--- config.mk ---
export PLATFORM = ihp-sg13g2
export DESIGN_NAME = clint_timer
export DESIGN_NICKNAME = d
export VERILOG_FILES = /design/src/rtl/clint_timer.sv
export SDC_FILE = /design/constraint.sdc
export NUM_CORES = 1
export LEC_CHECK = 0
export ABC_AREA = 1
export BUFFER_PORTS_ARGS = -buffer_cell sg13g2_buf_4
export CORE_MARGIN = 22
export CORE_UTILIZATION = 39
export CTS_CLUSTER_DIAMETER = 100
export CTS_CLUSTER_SIZE = 5
export DETAILED_ROUTE_END_ITERATION = 12
export GPL_TIMING_DRIVEN = 1
export MAX_ROUTING_LAYER = Metal4
export PLACE_DENSITY = 0.64
export SYNTH_ARGS = -nofsm -noshare
export SYNTH_HDL_FRONTEND = slang
export SYNTH_SLANG_ARGS = --single-unit
--- constraint.sdc ---
create_clock -name clk_i -period 1.9 [get_ports clk_i]
set_input_delay 0.19 -clock clk_i [delete_from_list [all_inputs] [get_ports clk_i]]
set_output_delay 0.19 -clock clk_i [all_outputs]
set_load 0.05 [all_outputs]
--- src/rtl/clint_timer.sv ---
// Machine timer/software interrupt block: mtime, mtimecmp and msip on a slave data bus.
// Each request is acked one cycle after acceptance; a new request is only taken while no ack is outstanding.
module clint_timer #(
  parameter int unsigned TICK_DIV     = 1,
  parameter logic [63:0] MTIMECMP_RST = 64'hFFFF_FFFF_FFFF_FFFF
) (
  input  logic        clk_i,
  input  logic        rst_i,
  input  logic [4:0]  addr_i,
  input  logic [31:0] dat_i,
  input  logic [3:0]  sel_i,
  input  logic        we_i,
  input  logic        cyc_i,
  input  logic        stb_i,
  output logic [31:0] dat_o,
  output logic        ack_o,
  output logic        xint_mtip_o,
  output logic        xint_msip_o
);

  localparam int unsigned   PW        = (TICK_DIV > 1) ? $clog2(TICK_DIV) : 1;
  localparam logic [PW-1:0] PRESC_MAX = PW'(TICK_DIV - 1);

  typedef enum logic {IDLE, ACK} state_t;

  state_t        state_q, state_d;
  logic [PW-1:0] presc_q;
  logic [63:0]   mtime_q, mtimecmp_q;
  logic          msip_q, mtip_q;
  logic [31:0]   rdata_q;

  logic          req, wr, tick;
  logic [2:0]    word;
  logic [31:0]   rd_mux;
  logic [63:0]   mtime_inc, mtime_d, mtimecmp_d;
  logic          msip_d;
  logic          unused_addr;

  assign unused_addr = ^addr_i[1:0];
  assign word        = addr_i[4:2];
  assign tick        = (presc_q == PRESC_MAX);
  assign mtime_inc   = tick ? mtime_q + 64'd1 : mtime_q;
  assign wr          = req & we_i;

  function automatic logic [31:0] merge(input logic [31:0] old_val,
                                        input logic [31:0] wdat,
                                        input logic [3:0]  be);
    logic [31:0] r;
    r = old_val;
    for (int b = 0; b < 4; b++) begin
      if (be[b]) r[8*b +: 8] = wdat[8*b +: 8];
    end
    return r;
  endfunction

  always_ff @(posedge clk_i) begin
    if (rst_i) state_q <= IDLE;
    else       state_q <= state_d;
  end

  always_comb begin
    state_d = state_q;
    req     = 1'b0;
    case (state_q)
      IDLE: begin
        if (cyc_i && stb_i) begin
          req     = 1'b1;
          state_d = ACK;
        end
      end
      ACK:     state_d = IDLE;
      default: state_d = IDLE;
    endcase
  end

  // Unwritten mtime bytes follow the incremented value so a tick on the write edge is not lost.
  always_comb begin
    mtime_d    = mtime_inc;
    mtimecmp_d = mtimecmp_q;
    msip_d     = msip_q;
    if (wr) begin
      case (word)
        3'd0: if (sel_i[0]) msip_d = dat_i[0];
        3'd2: mtimecmp_d[31:0]  = merge(mtimecmp_q[31:0],  dat_i, sel_i);
        3'd3: mtimecmp_d[63:32] = merge(mtimecmp_q[63:32], dat_i, sel_i);
        3'd4: mtime_d[31:0]     = merge(mtime_inc[31:0],   dat_i, sel_i);
        3'd5: mtime_d[63:32]    = merge(mtime_inc[63:32],  dat_i, sel_i);
        default: ;
      endcase
    end
  end

  always_comb begin
    rd_mux = '0;
    case (word)
      3'd0:    rd_mux = {31'b0, msip_q};
      3'd2:    rd_mux = mtimecmp_q[31:0];
      3'd3:    rd_mux = mtimecmp_q[63:32];
      3'd4:    rd_mux = mtime_q[31:0];
      3'd5:    rd_mux = mtime_q[63:32];
      default: rd_mux = '0;
    endcase
  end

  always_ff @(posedge clk_i) begin
    if (rst_i) begin
      presc_q    <= '0;
      mtime_q    <= '0;
      mtimecmp_q <= MTIMECMP_RST;
      msip_q     <= 1'b0;
      mtip_q     <= 1'b0;
      rdata_q    <= '0;
    end else begin
      presc_q    <= tick ? '0 : presc_q + PW'(1);
      mtime_q    <= mtime_d;
      mtimecmp_q <= mtimecmp_d;
      msip_q     <= msip_d;
      mtip_q     <= (mtime_q >= mtimecmp_q);
      rdata_q    <= (req && !we_i) ? rd_mux : '0;
    end
  end

  assign ack_o       = (state_q == ACK);
  assign dat_o       = rdata_q;
  assign xint_mtip_o = mtip_q;
  assign xint_msip_o = msip_q;

endmodule
; Yosys cells after proc, flatten, opt, wreduce, memory -nomap -nowiden
; Cells that the tools add are included.
[word_totals]
mem_count = 0
latch_bits = 0
word_cells = 56
out_inout_bits = 35
mem_bits_ro = 0
ramBits = 0
reg_bits = 164
in_bits = 46
[classes]
add_sub_neg = 2
shifts = 0
n_div = 0
bitwise_logic = 4
mux = 16
mul = 0
n_lt_le_gt_ge = 1
reduce_logical = 15
eq_ne = 4
[op_table]
columns = cell, count
row1 = $pmux 32 s5, 1
row2 = $mux 64, 2
row3 = $add 64x1->64 const B, 1
row4 = $ge 64x64->1, 1
row5 = $mux 32, 2
row6 = $mux 8, 8
row7 = $reduce_and 3->1, 9
row8 = $eq 3x2->1 const B, 2
row9 = $eq 3x3->1 const B, 2
row10 = $reduce_or 2->1, 2
row11 = $logic_not 3->1, 1
row12 = $not 1->1, 3
row13 = $logic_and 1x1->1, 2
row14 = $mux 1, 2
row15 = $pmux 1 s2, 1
row16 = $add 1x1->1 const B, 1
row17 = $and 1x1->1, 1
row18 = $logic_not 1->1, 1

; Longest topological paths before layout
; Gate-level depths: netlist of the first run.
[logic_depth]
ltp_word = 6
mapped_depth = 19
mapped_depth_nobuf = 19

; Worst setup path after synthesis of the first run
; OpenSTA, ideal clock, no wires.
[synth_path]
path_kind = reg-to-reg
start = register mtime_q[0]
end = register mtime_q[43]
t_required_ns = 1.778
stages_incl_launch_ff = 13
arrival_time_ns = 1.414
synth_period_minus_slack_ns = 1.536
setup_time_ns = 0.122
path_slack_ns = 0.364
cell_sequence = dfrbpq_1 -> buf_16 -> nand2_2 -> nor2_2 -> nand2_2 -> nor2_2 -> nand4_1 -> nor2_2 -> nand2_2 -> nor4_2 -> nand4_1 -> xnor2_1 -> a21oi_2
[synth_between]
elab_chain_cells = 5
[synth_rtl]
columns = item, line_no
row1 = "start, declared", 28  ; logic [63:0] mtime_q, mtimecmp_q;
row2 = "start signal, assigned", 115  ; mtime_q <= mtime_d;
row3 = $add 64x1->64 *, 42  ; assign mtime_inc = tick ? mtime_q + 64'd1 : mtime_q;
row4 = $mux 64 *, 42
row5 = $mux 8, 51  ; if (be[b]) r[8*b +: 8] = wdat[8*b +: 8];
row6 = $mux 32, 82  ; case (word)
row7 = $mux 64 *, 81  ; if (wr) begin
; Mark *: on every way between the ends. The rest lies on a longest branch, timed or not.
; A chain may end at the register's enable or synchronous reset.

; Worst setup path in the final report of the first run
[layout_path]
start = register mtime_q[0]
end = register mtime_q[39]
; The elaborated chain is that of the path after synthesis.

==> flow_summary.toml, run 1 <==
[layout]
fin_cells = 1612
drive_above_1_share_pct = 11.2
area_delta_synth_final_pct = 24.5
final-seq-area_um2 = 8030
final_nets = 1656
multi_input_area_um2 = 7930
antenna_cells = 0
fillCellCount = 2704

[floorplan]
nWellTaps = 0
core_area_um2 = 45000
die_w_um = 257
die-area_um2 = 66000
io_pins = 81
die_h_um = 257
initial_utilization_pct = 39.3
row_count = 56

[setup_path]
max_stage_delay_ns = 0.30
crit_slowest_cell = "nor4_2"
endpoint_kind = "flop"
crit_required_ns = 2.15
critical_path.startpoint_type = "flop"
cp_cell_sequence = "nand2_2 > nor2_2 > nand2_2 > nor2_2 > nand4_1 > nor2_2 > nand2_2 > nor4_2 > buf_1 > nand2_1 > xnor2_1 > a21oi_1"
crit_type = "reg2reg"
worstPathMaxFanout = 5
worstPathArrival_ns = 2.03

[sta]
worst_pin_slew_ns = 0.403
fin_worst_skew_ns = 0.0198
setup_violations = 0
fmax_ghz = 0.562
slew_viol_final = 0
max_slew_margin_pct = 83.9
hold_violations = 0
grt_setup_unrepaired = "true"
period_minus_slack_ns = 1.78
timing.final.crit_share_pct = 93.7
hold_ws_ns = 0.0138
drv_fanout = 1

[cts]
cts-root-buf = "buf_8"
htreeDepth = 5
clk_path_buf_depth = 3
clk_latency_ns = 0.38
cts_tree = "done"
cts_sinks = 164
cts_buffers = 49
path_clk_slew_ns = 0.03

[synthesis]
ys.flop_type = "dfrbpq_1"
syn_inst = 1239
yosys_warnings = 1
synth-seq-cells = 164
yosysSeqAreaShare_pct = 45.4
ys_types = 38
syn_area_um2 = 17700
syn_avg_cell_area_um2 = 14.3

[routing]
routed_wirelength_um = 43000
dr.first_iter.drc_count = 619
vias = 9704
vias_per_cell = 6.02
ant_nets = 0
drc_errors = 0
wl_per_cell_um = 26.7
firstDrtPassIters = 5
routedLengthmetal2_um = 21200
wl_metal4_um = 1880
metal3WireLength_um = 19900

[pwr]
ir_drop_mv = 9.79
p_leak_nw = 1540
pwr_density_cell_nw_per_um2 = 389

[global_route]
antenna_found_initial = 0
grt_usage_pct = 11.9
grt_pass1_wl_um = 65000
grt_max_degree = 17
grt.overflow.total = 0
grt_pass1_vias = 9614

[place]
gp_congestion = 0.628
port_buffers = 78
dpl.cell_count = 1543
dp_hpwl_um = 34600

[hold_path]
hold_class = "in2reg"

[outcome]
outcome = "finished with violations"
violations = "fanout limit"

[flow_run]
cap_violations = 0
[sequential cells by signal (all words and copies together) (netlist names)]
register     cells
xint_mtip_o      1
presc_q          1
mtime_q         64
dat_o           32
xint_msip_o      1
ack_o            1
mtimecmp_q      64
[cell families (layout without fill, tap and decap cells)]
kind of cell / after synthesis / count (layout) / share of synthesized area (%)
AOI/OAI and AO/OA: 427 / 427 / 22.9
xor gates and xnor gates: 54 / 54 / 4.43
buffers and inverters: 236 / 446 / 9.86
DFF: 164 / 164 / 45.4
other: 2 / 165 / 0.0821
and+or+nand+nor: 356 / 356 / 17.2
[layout make-up]
type,count,share of cell area (%)
inverters,162,4.04
repair buffers,231,11.1
flip-flops and latches,164,36.5
multi-input cells,837,36.0
clock inverters,4,0.0989
tie cells,165,5.44
clock buffers,49,6.83
[path summary, 6_finish.rpt]
path	from	to	cells after the start	slack [ns]
worst min-delay path	rst_i	mtime_q[5]	2	0.01
worst max-delay path	mtime_q[0]	mtime_q[39]	12	0.12
worst min register to register	mtimecmp_q[30]	mtimecmp_q[30]	2	0.33
worst max register to register	mtime_q[0]	mtime_q[39]	12	0.12
[per-stage QoR]
| stage | utilization, % | setup TNS, ns | instance area, um^2 | power, W | worst slack, ns |
|---|---|---|---|---|---|
| 2_1_floorplan | - | 0 | 18900 | 0.00476 | 0.364 |
| 3_3_place_gp | 44.9 | 0 | 20200 | 0.00489 | 0.0999 |
| 3_5_place_dp | 44.9 | 0 | 20200 | 0.00489 | 0.0807 |
| 4_1_cts | 48.5 | 0 | 21800 | 0.00856 | 0.0684 |
| 5_1_grt | 48.9 | -0.0126 | 22000 | 0.00878 | -0.0126 |
| 6_report | 48.9 | 0 | 22000 | 0.00856 | 0.120 |
[layout by cell type (no fill, tap or decap), types with 31 or more instances in the layout]
master | Yosys | layout
buf_1 | 50 | 128
a21oi_1 | 177 | 177
dfrbpq_1 | 164 | 164
nor3_1 | 39 | 35
o21ai_1 | 159 | 159
tiehi | 1 | 164
inv_1 | 158 | 162
buf_8 | 12 | 36
buf_4 | 4 | 81
nand3_1 | 31 | 31
a22oi_1 | 85 | 85
nor2_1 | 75 | 74
xnor2_1 | 48 | 48
nand2_1 | 126 | 123
[per-layer routing]
metal | up-vias | global-route usage, % | part of all wire, %
Metal3 | 325 | 14.2 | 46
Metal1 | 4951 | - | -
Metal4 | 0 | 0.173 | 4.4
Metal2 | 4428 | 20.8 | 49
Metal5 | - | - | 0
[Yosys cell counts (all sizes together) (6+ instances only)]
master  number  area share, %
a21oi      178            9.2
a22oi       85            5.2
buf         73            4.8
dfrbpq     164             45
inv        162            5.0
nand2      137            5.8
nand2b      10           0.57
nand3       31            1.6
nand4       20            1.2
nor2        82            3.5
nor2b        9           0.48
nor3        43            2.4
nor4        15            1.0
o21ai      159            8.2
xnor2       48            3.9
xor2         6           0.49
[what timing repair did]
item / in CTS / in global routing
hold buffers: 4 / 9
endpoints found under the hold margin: 2 / 17
endpoints found under the setup margin: 0 / 13
gates resized for setup: 0 / 8
setup buffers: 0 / 3
[worst max-delay path: cells and delay by family (launching register included)]
kind | cells | cell delay, ns
xor gates and xnor gates | 1 | 0.10
and+or+nand+nor | 9 | 1.09
AOI/OAI and AO/OA | 1 | 0.07
DFF | 1 | 0.24
buffers and inverters | 1 | 0.15
[report_power, final]
part           switching [W]  internal [W]
Clock                0.00117       0.00250
Sequential         0.0000156       0.00452
Combinational       0.000226      0.000124
No activity file was read; power rests on OpenSTA's default activity.
==> inputs of run 2 (changes only) <==
--- a/config.mk
+++ b/config.mk
@@ -5,7 +5,6 @@
 export SDC_FILE = /design/constraint.sdc
 export NUM_CORES = 1
 export LEC_CHECK = 0
-export ABC_AREA = 1
 export BUFFER_PORTS_ARGS = -buffer_cell sg13g2_buf_4
 export CORE_MARGIN = 22
 export CORE_UTILIZATION = 39
@@ -14,7 +13,6 @@
 export DETAILED_ROUTE_END_ITERATION = 12
 export GPL_TIMING_DRIVEN = 1
 export MAX_ROUTING_LAYER = Metal4
-export PLACE_DENSITY = 0.64
 export SYNTH_ARGS = -nofsm -noshare
 export SYNTH_HDL_FRONTEND = slang
 export SYNTH_SLANG_ARGS = --single-unit
==> run 2 against run 1 <==
The flow still finishes with violations (fanout limit). Sequential cell count unchanged. Final cell count down 3.5%. Sequential power about the same. Synthesized cell count down 1.7%. Sequential share of layout area down 0.10 points. Critical path depth down 1. Critical path type unchanged. Setup slack worse by 0.0072 ns. Largest power group unchanged. Highest routed layer unchanged. Maximum frequency down 0.40%. Clock power about the same.
==> flow_summary.toml, run 2 <==
[sta]
grt_setup_unrepaired = "false"
fin_worst_skew_ns = 0.00792
drv_fanout = 1
worst_pin_slew_ns = 0.436
period_minus_slack_ns = 1.79
setup_violations = 0
fmax_ghz = 0.559
tns_ns = 0
slew_viol_final = 0
max_slew_margin_pct = 82.6
hold_violations = 0
timing.final.crit_share_pct = 94.1

[cts]
clk_path_buf_depth = 3
htreeDepth = 5
cts_tree = "done"
cts_buffers = 49
clk_latency_ns = 0.38
cts_sinks = 164
cts-root-buf = "buf_8"
path_clk_slew_ns = 0.03

[synthesis]
ys_types = 36
syn_area_um2 = 18000
yosys_warnings = 1
ys_top_cells_by_area = "dfrbpq_1 (45%), o21ai_1 (6.6%), a22oi_1 (4.2%)"
synth-seq-cells = 164
syn_inst = 1218
yosysMostFrequentCell = "dfrbpq_1"
synth_top_area_share_pct = 44.7
yosys.area.top_type = "dfrbpq_1"
ys.flop_type = "dfrbpq_1"
yosysSeqAreaShare_pct = 44.7
synth_common_cells = "dfrbpq_1 (164), o21ai_1 (130), nor2_1 (101)"
syn_avg_cell_area_um2 = 14.8

[floorplan]
die_w_um = 259
row_count = 56
nWellTaps = 0
die_h_um = 259
initial_utilization_pct = 39.6
core_area_um2 = 45400
die-area_um2 = 66900
io_pins = 81

[pwr]
ir_drop_mv = 4.76
pwr_density_cell_nw_per_um2 = 387
p_leak_nw = 1580

[layout]
layout_common_cells = "dfrbpq_1 (164), tiehi (164), buf_1 (142)"
antenna_cells = 0
final_util_pct = 48.6
final_nets = 1600
drive_above_1_share_pct = 9.64
area_delta_synth_final_pct = 22.9
final_cell_area_um2 = 22100

[routing]
drc_errors = 0
routed_wirelength_um = 40900
firstDrtPassIters = 5
dr.first_iter.drc_count = 462
ant_nets = 0
vias_per_cell = 5.86
vias = 9116
wl_per_cell_um = 26.3

[global_route]
grt_pass1_vias = 9092
antenna_found_initial = 0
grt-busiest-layer = "Metal2"
grt_use_metal2_pct = 20.3
grt.overflow.total = 0
use_metal4_pct = 0.395
grt_pass1_wl_um = 62500
grt_usage_pct = 11.3
grtUsagemetal3_pct = 12.8
grt_max_degree = 17

[place]
port_buffers = 78
dpl_cell_area_um2 = 20400
gp_congestion = 0.605
dp_hpwl_um = 32100

[setup_path]
r2r_setup_slack_ns = 0.11
cp_cell_sequence = "nand4_1 > nor4_2 > nand4_1 > buf_4 > buf_1 > nor4_2 > buf_1 > nand3_1 > xor2_1 > a21oi_1 > and2_1"
crit_path_start = "mtime_q[12]"
r2r-end = "mtime_q[47]"
worstPathMaxFanout = 4
worst-path-buf-inv = 3
r2r-start = "mtime_q[12]"
critPathTopFamily = "simple AND/OR/NAND/NOR gates"
crit_required_ns = 2.15
max_stage_delay_ns = 0.20
worstPathArrival_ns = 2.04
endpoint_kind = "flop"
crit_type = "reg2reg"
reg2regPathDepth = 11
critical_path.startpoint_type = "flop"
crit_slowest_cell = "dfrbpq_1"

[hold_path]
hold_class = "in2reg"
min_from = "dat_i[22]"
holdPathStages = 3
hold_end = "mtime_q[54]"

[outcome]
violations = "fanout limit"
outcome = "finished with violations"

[flow_run]
cap_violations = 0
-- run 2: changes by cell type in the layout (fill, tap and decap cells not counted), sizes merged, moves of 16 or more --
cell and change:
a21oi -98, and2 +20, buf +16, inv -123
nand2 -43, nand2b +41, nand3 +36, nor2 +20
nor2b +72, nor3 -22, o21ai -29, xor2 +37
-- run 2: per-layer routing --
layer / up-vias / routed length, um
Metal1: 4779 / -
Metal2: 4084 / 21200
Metal3: 253 / 17900
Metal4: 0 / 1810
Metal5: - / 0
-- run 2: logic make-up (layout without fill, tap and decap cells) --
logic type | count (synthesis) | after routing | synth area share (%)
compound gates | 291 | 291 | 15.7
xor+xnor | 87 | 87 | 7.03
buf+inv | 161 | 336 | 7.20
flops | 164 | 164 | 44.7
mux | 2 | 2 | 0.202
other cells | 2 | 165 | 0.0808
simple gates | 511 | 511 | 25.1
-- run 2: area by class of cell --
| cell class | instances | area, um^2 |
|---|---|---|
| fill | 2651 | 23300 |
| timing repair buffer | 244 | 2480 |
| sequential | 164 | 8030 |
| inverter | 39 | 212 |
| tie | 165 | 1200 |
| clock buffer | 49 | 1500 |
| multi-input combinational | 891 | 8640 |
| clock inverter | 4 | 21.8 |
-- run 2: per-stage QoR --
step	std cells	setup slack [ns]	hold slack, ns	power [W]
floorplan	1381	0.105	0.296	0.00474
CTS	1553	0.00124	0.00216	0.00857
global route	1556	0.00249	0.00439	0.00876
detailed placement	1490	0.00664	0.335	0.00488
finish	1556	0.113	0.0236	0.00854
global placement	1490	0.0373	0.323	0.00488
-- run 2: worst max path at each step --
| stage | slack (ns) | cells after the start | endpoint |
|---|---|---|---|
| floorplan | 0.10 | 11 | mtime_q[62] |
| global placement | 0.04 | 10 | mtime_q[47] |
| detailed placement | 0.007 | 10 | mtime_q[47] |
| CTS | 0.001 | 10 | mtime_q[47] |
| global route | 0.002 | 9 | xint_mtip_o |
| finish | 0.11 | 11 | mtime_q[47] |
-- run 2: what timing repair did --
item | CTS | global route
setup buffers | 0 | 3
pin swaps | 1 | 4
cloned | 0 | 0
setup endpoints to repair | 1 | 14
endpoints found under the hold margin | 10 | 0
gates resized for setup | 0 | 1
hold buffers | 10 | 0
-- run 2: report_power, final --
part / internal [W] / switching [W]
Clock: 0.00250 / 0.00117
Sequential: 0.00451 / 0.0000130
Combinational: 0.000123 / 0.000214
Total: 0.00714 / 0.00140
-- run 2: tightest hold or removal path, delay by kind of cell --
kind | cells | cell delay (ns)
AOI/OAI and AO/OA | 1 | 0.07
buffers and inverters | 1 | 0.08
and+or+nand+nor | 1 | 0.03
==> inputs of run 3 (changes only) <==
==> constraint.sdc (replaced) <==
create_clock -name clk_i -period 1.9 [get_ports clk_i]
set_input_delay 0.285 -clock clk_i [delete_from_list [all_inputs] [get_ports clk_i]]
set_output_delay 0.285 -clock clk_i [all_outputs]
set_load 0.05 [all_outputs]
==> run 3 against run 2 <==
The flow still finishes with violations (fanout limit). Clock skew is 0.00075 ns higher. Via count about the same. Worst hold slack better by 0.041 ns. Die area is the same. Final cell count shrank 0.96%. Clock-buffer cell count unchanged. Clock power barely moved. Setup slack lost 0.0029 ns. Critical path type unchanged. Critical endpoint is now mtime_q[53]. Largest power group unchanged.
==> flow_summary.toml, run 3 (synthesized netlist as in run 2, its figures left out) <==
[cts]
path_clk_slew_ns = 0.03
clk_path_buf_depth = 3
cts_sinks = 164
htreeDepth = 5
clk_latency_ns = 0.37
cts-root-buf = "buf_8"
cts_buffers = 49
cts_tree = "done"

[routing]
drc_errors = 0
routed_wirelength_um = 40800
wl_per_cell_um = 26.5
vias_per_cell = 5.92
dr.first_iter.drc_count = 573
vias = 9117
firstDrtPassIters = 5
ant_nets = 0

[sta]
worst_pin_slew_ns = 0.509
fmax_ghz = 0.559
drv_fanout = 1
period_minus_slack_ns = 1.79
slew_viol_final = 0
fin_worst_skew_ns = 0.00867
setup_violations = 0
hold_violations = 0
max_slew_margin_pct = 79.7
timing.final.crit_share_pct = 94.2
setup_slack_ns = 0.110

[layout]
final_nets = 1585
fin_cells = 1541
layout_common_cells = "dfrbpq_1 (164), tiehi (164), buf_1 (132)"
final-seq-area_um2 = 8030
area_delta_synth_final_pct = 22.0
multi_input_area_um2 = 8650
antenna_cells = 0
fillCellCount = 2711
drive_above_1_share_pct = 10.1

[pwr]
ir_drop_mv = 10.4
p_leak_nw = 1580
pwr_density_cell_nw_per_um2 = 389

[place]
gp_congestion = 0.603
dpl.cell_count = 1481
dp_hpwl_um = 32000
place_ws_ns = 0.0723
port_buffers = 78

[global_route]
grt_pass1_wl_um = 63000
use_metal4_pct = 0.211
grtUsagemetal3_pct = 12.9
grt-busiest-layer = "Metal2"
grt_usage_pct = 11.3
grt.overflow.total = 0
grt_use_metal2_pct = 20.4
grt_pass1_vias = 9220
antenna_found_initial = 0
grt_max_degree = 17

[floorplan]
row_count = 56
io_pins = 81
die-area_um2 = 66900
initial_utilization_pct = 39.6
die_h_um = 259
die_w_um = 259
nWellTaps = 0
core_area_um2 = 45400

[setup_path]
endpoint_kind = "flop"
worstPathArrival_ns = 2.04
critical_path.startpoint_type = "flop"
worstPathMaxFanout = 5
crit_required_ns = 2.15
crit_type = "reg2reg"
reg2regPathDepth = 10

[flow_run]
cap_violations = 0

[hold_path]
hold_class = "in2reg"
holdPathStages = 2

[outcome]
violations = "fanout limit"
outcome = "finished with violations"
==> run 3: cell count changes in the layout (fill, tap and decap cells not counted) <==
| cell | change |
|---|---|
| nor4_1 | -1 |
| dlygate4sd3_1 | -10 |
| buf_2 | +2 |
| nor4_2 | +1 |
| buf_1 | -10 |
| buf_4 | +2 |
| buf_8 | +1 |
==> run 3: path summary, 6_finish.rpt <==
check | from | to | slack [ns]
min | rst_i | ack_o | 0.06
min reg2reg | xint_msip_o | xint_msip_o | 0.34
max reg2reg | mtime_q[41] | mtime_q[53] | 0.11
max | mtime_q[41] | mtime_q[53] | 0.11
==> run 3: critical path, cell delays in order (launching register included) <==
cell	delay [ns]
dfrbpq_1	0.20
and4_1	0.18
nand3_1	0.16
or4_1	0.30
buf_1	0.10
buf_1	0.07
nor2_1	0.21
and4_1	0.23
xor2_1	0.11
o21ai_1	0.07
nor2_1	0.05
==> run 3: cell type report <==
| type | count | area share, % |
|---|---|---|
| multi-input cells | 891 | 39.4 |
| flip-flops and latches | 164 | 36.6 |
| repair buffers | 229 | 10.6 |
| clock buffers | 49 | 6.86 |
| tie cells | 165 | 5.46 |
| inverters | 39 | 0.968 |
| clock inverters | 4 | 0.0993 |
==> run 3: per-stage QoR <==
| stage | setup TNS (ns) | cell area [um^2] | utilization [%] | power [W] | hold WS (ns) |
|---|---|---|---|---|---|
| after floorplan | 0 | 19200 | - | 0.00474 | 0.308 |
| after global placement | 0 | 20300 | 44.8 | 0.00488 | 0.325 |
| after detailed placement | 0 | 20300 | 44.8 | 0.00488 | 0.330 |
| after CTS | 0 | 21900 | 48.1 | 0.00857 | 0.0386 |
| after global routing | -0.00214 | 21900 | 48.3 | 0.00877 | 0.0336 |
| final | 0 | 21900 | 48.3 | 0.00853 | 0.0648 |
==> run 3: routing by layer <==
metal,share of wire [%],wire length (um),vias to the layer above
Metal5,0,0,-
Metal4,4.0,1640,0
Metal3,44,17900,287
Metal2,52,21200,4070
Metal1,-,-,4760
==> run 3: report_power, final <==
part           total (W)  switching [W]  internal, W
clock            0.00368        0.00118      0.00250
sequential       0.00453      0.0000131      0.00451
combinational   0.000323       0.000210     0.000113
total            0.00853        0.00140      0.00713
==> run 3: what timing repair did <==
| item | in CTS | in global routing |
|---|---|---|
| setup buffers | 0 | 7 |
| endpoints found under the setup margin | 0 | 13 |
| resized for setup | 0 | 2 |
| hold endpoints to repair | 0 | 0 |
| hold buffers | 0 | 0 |
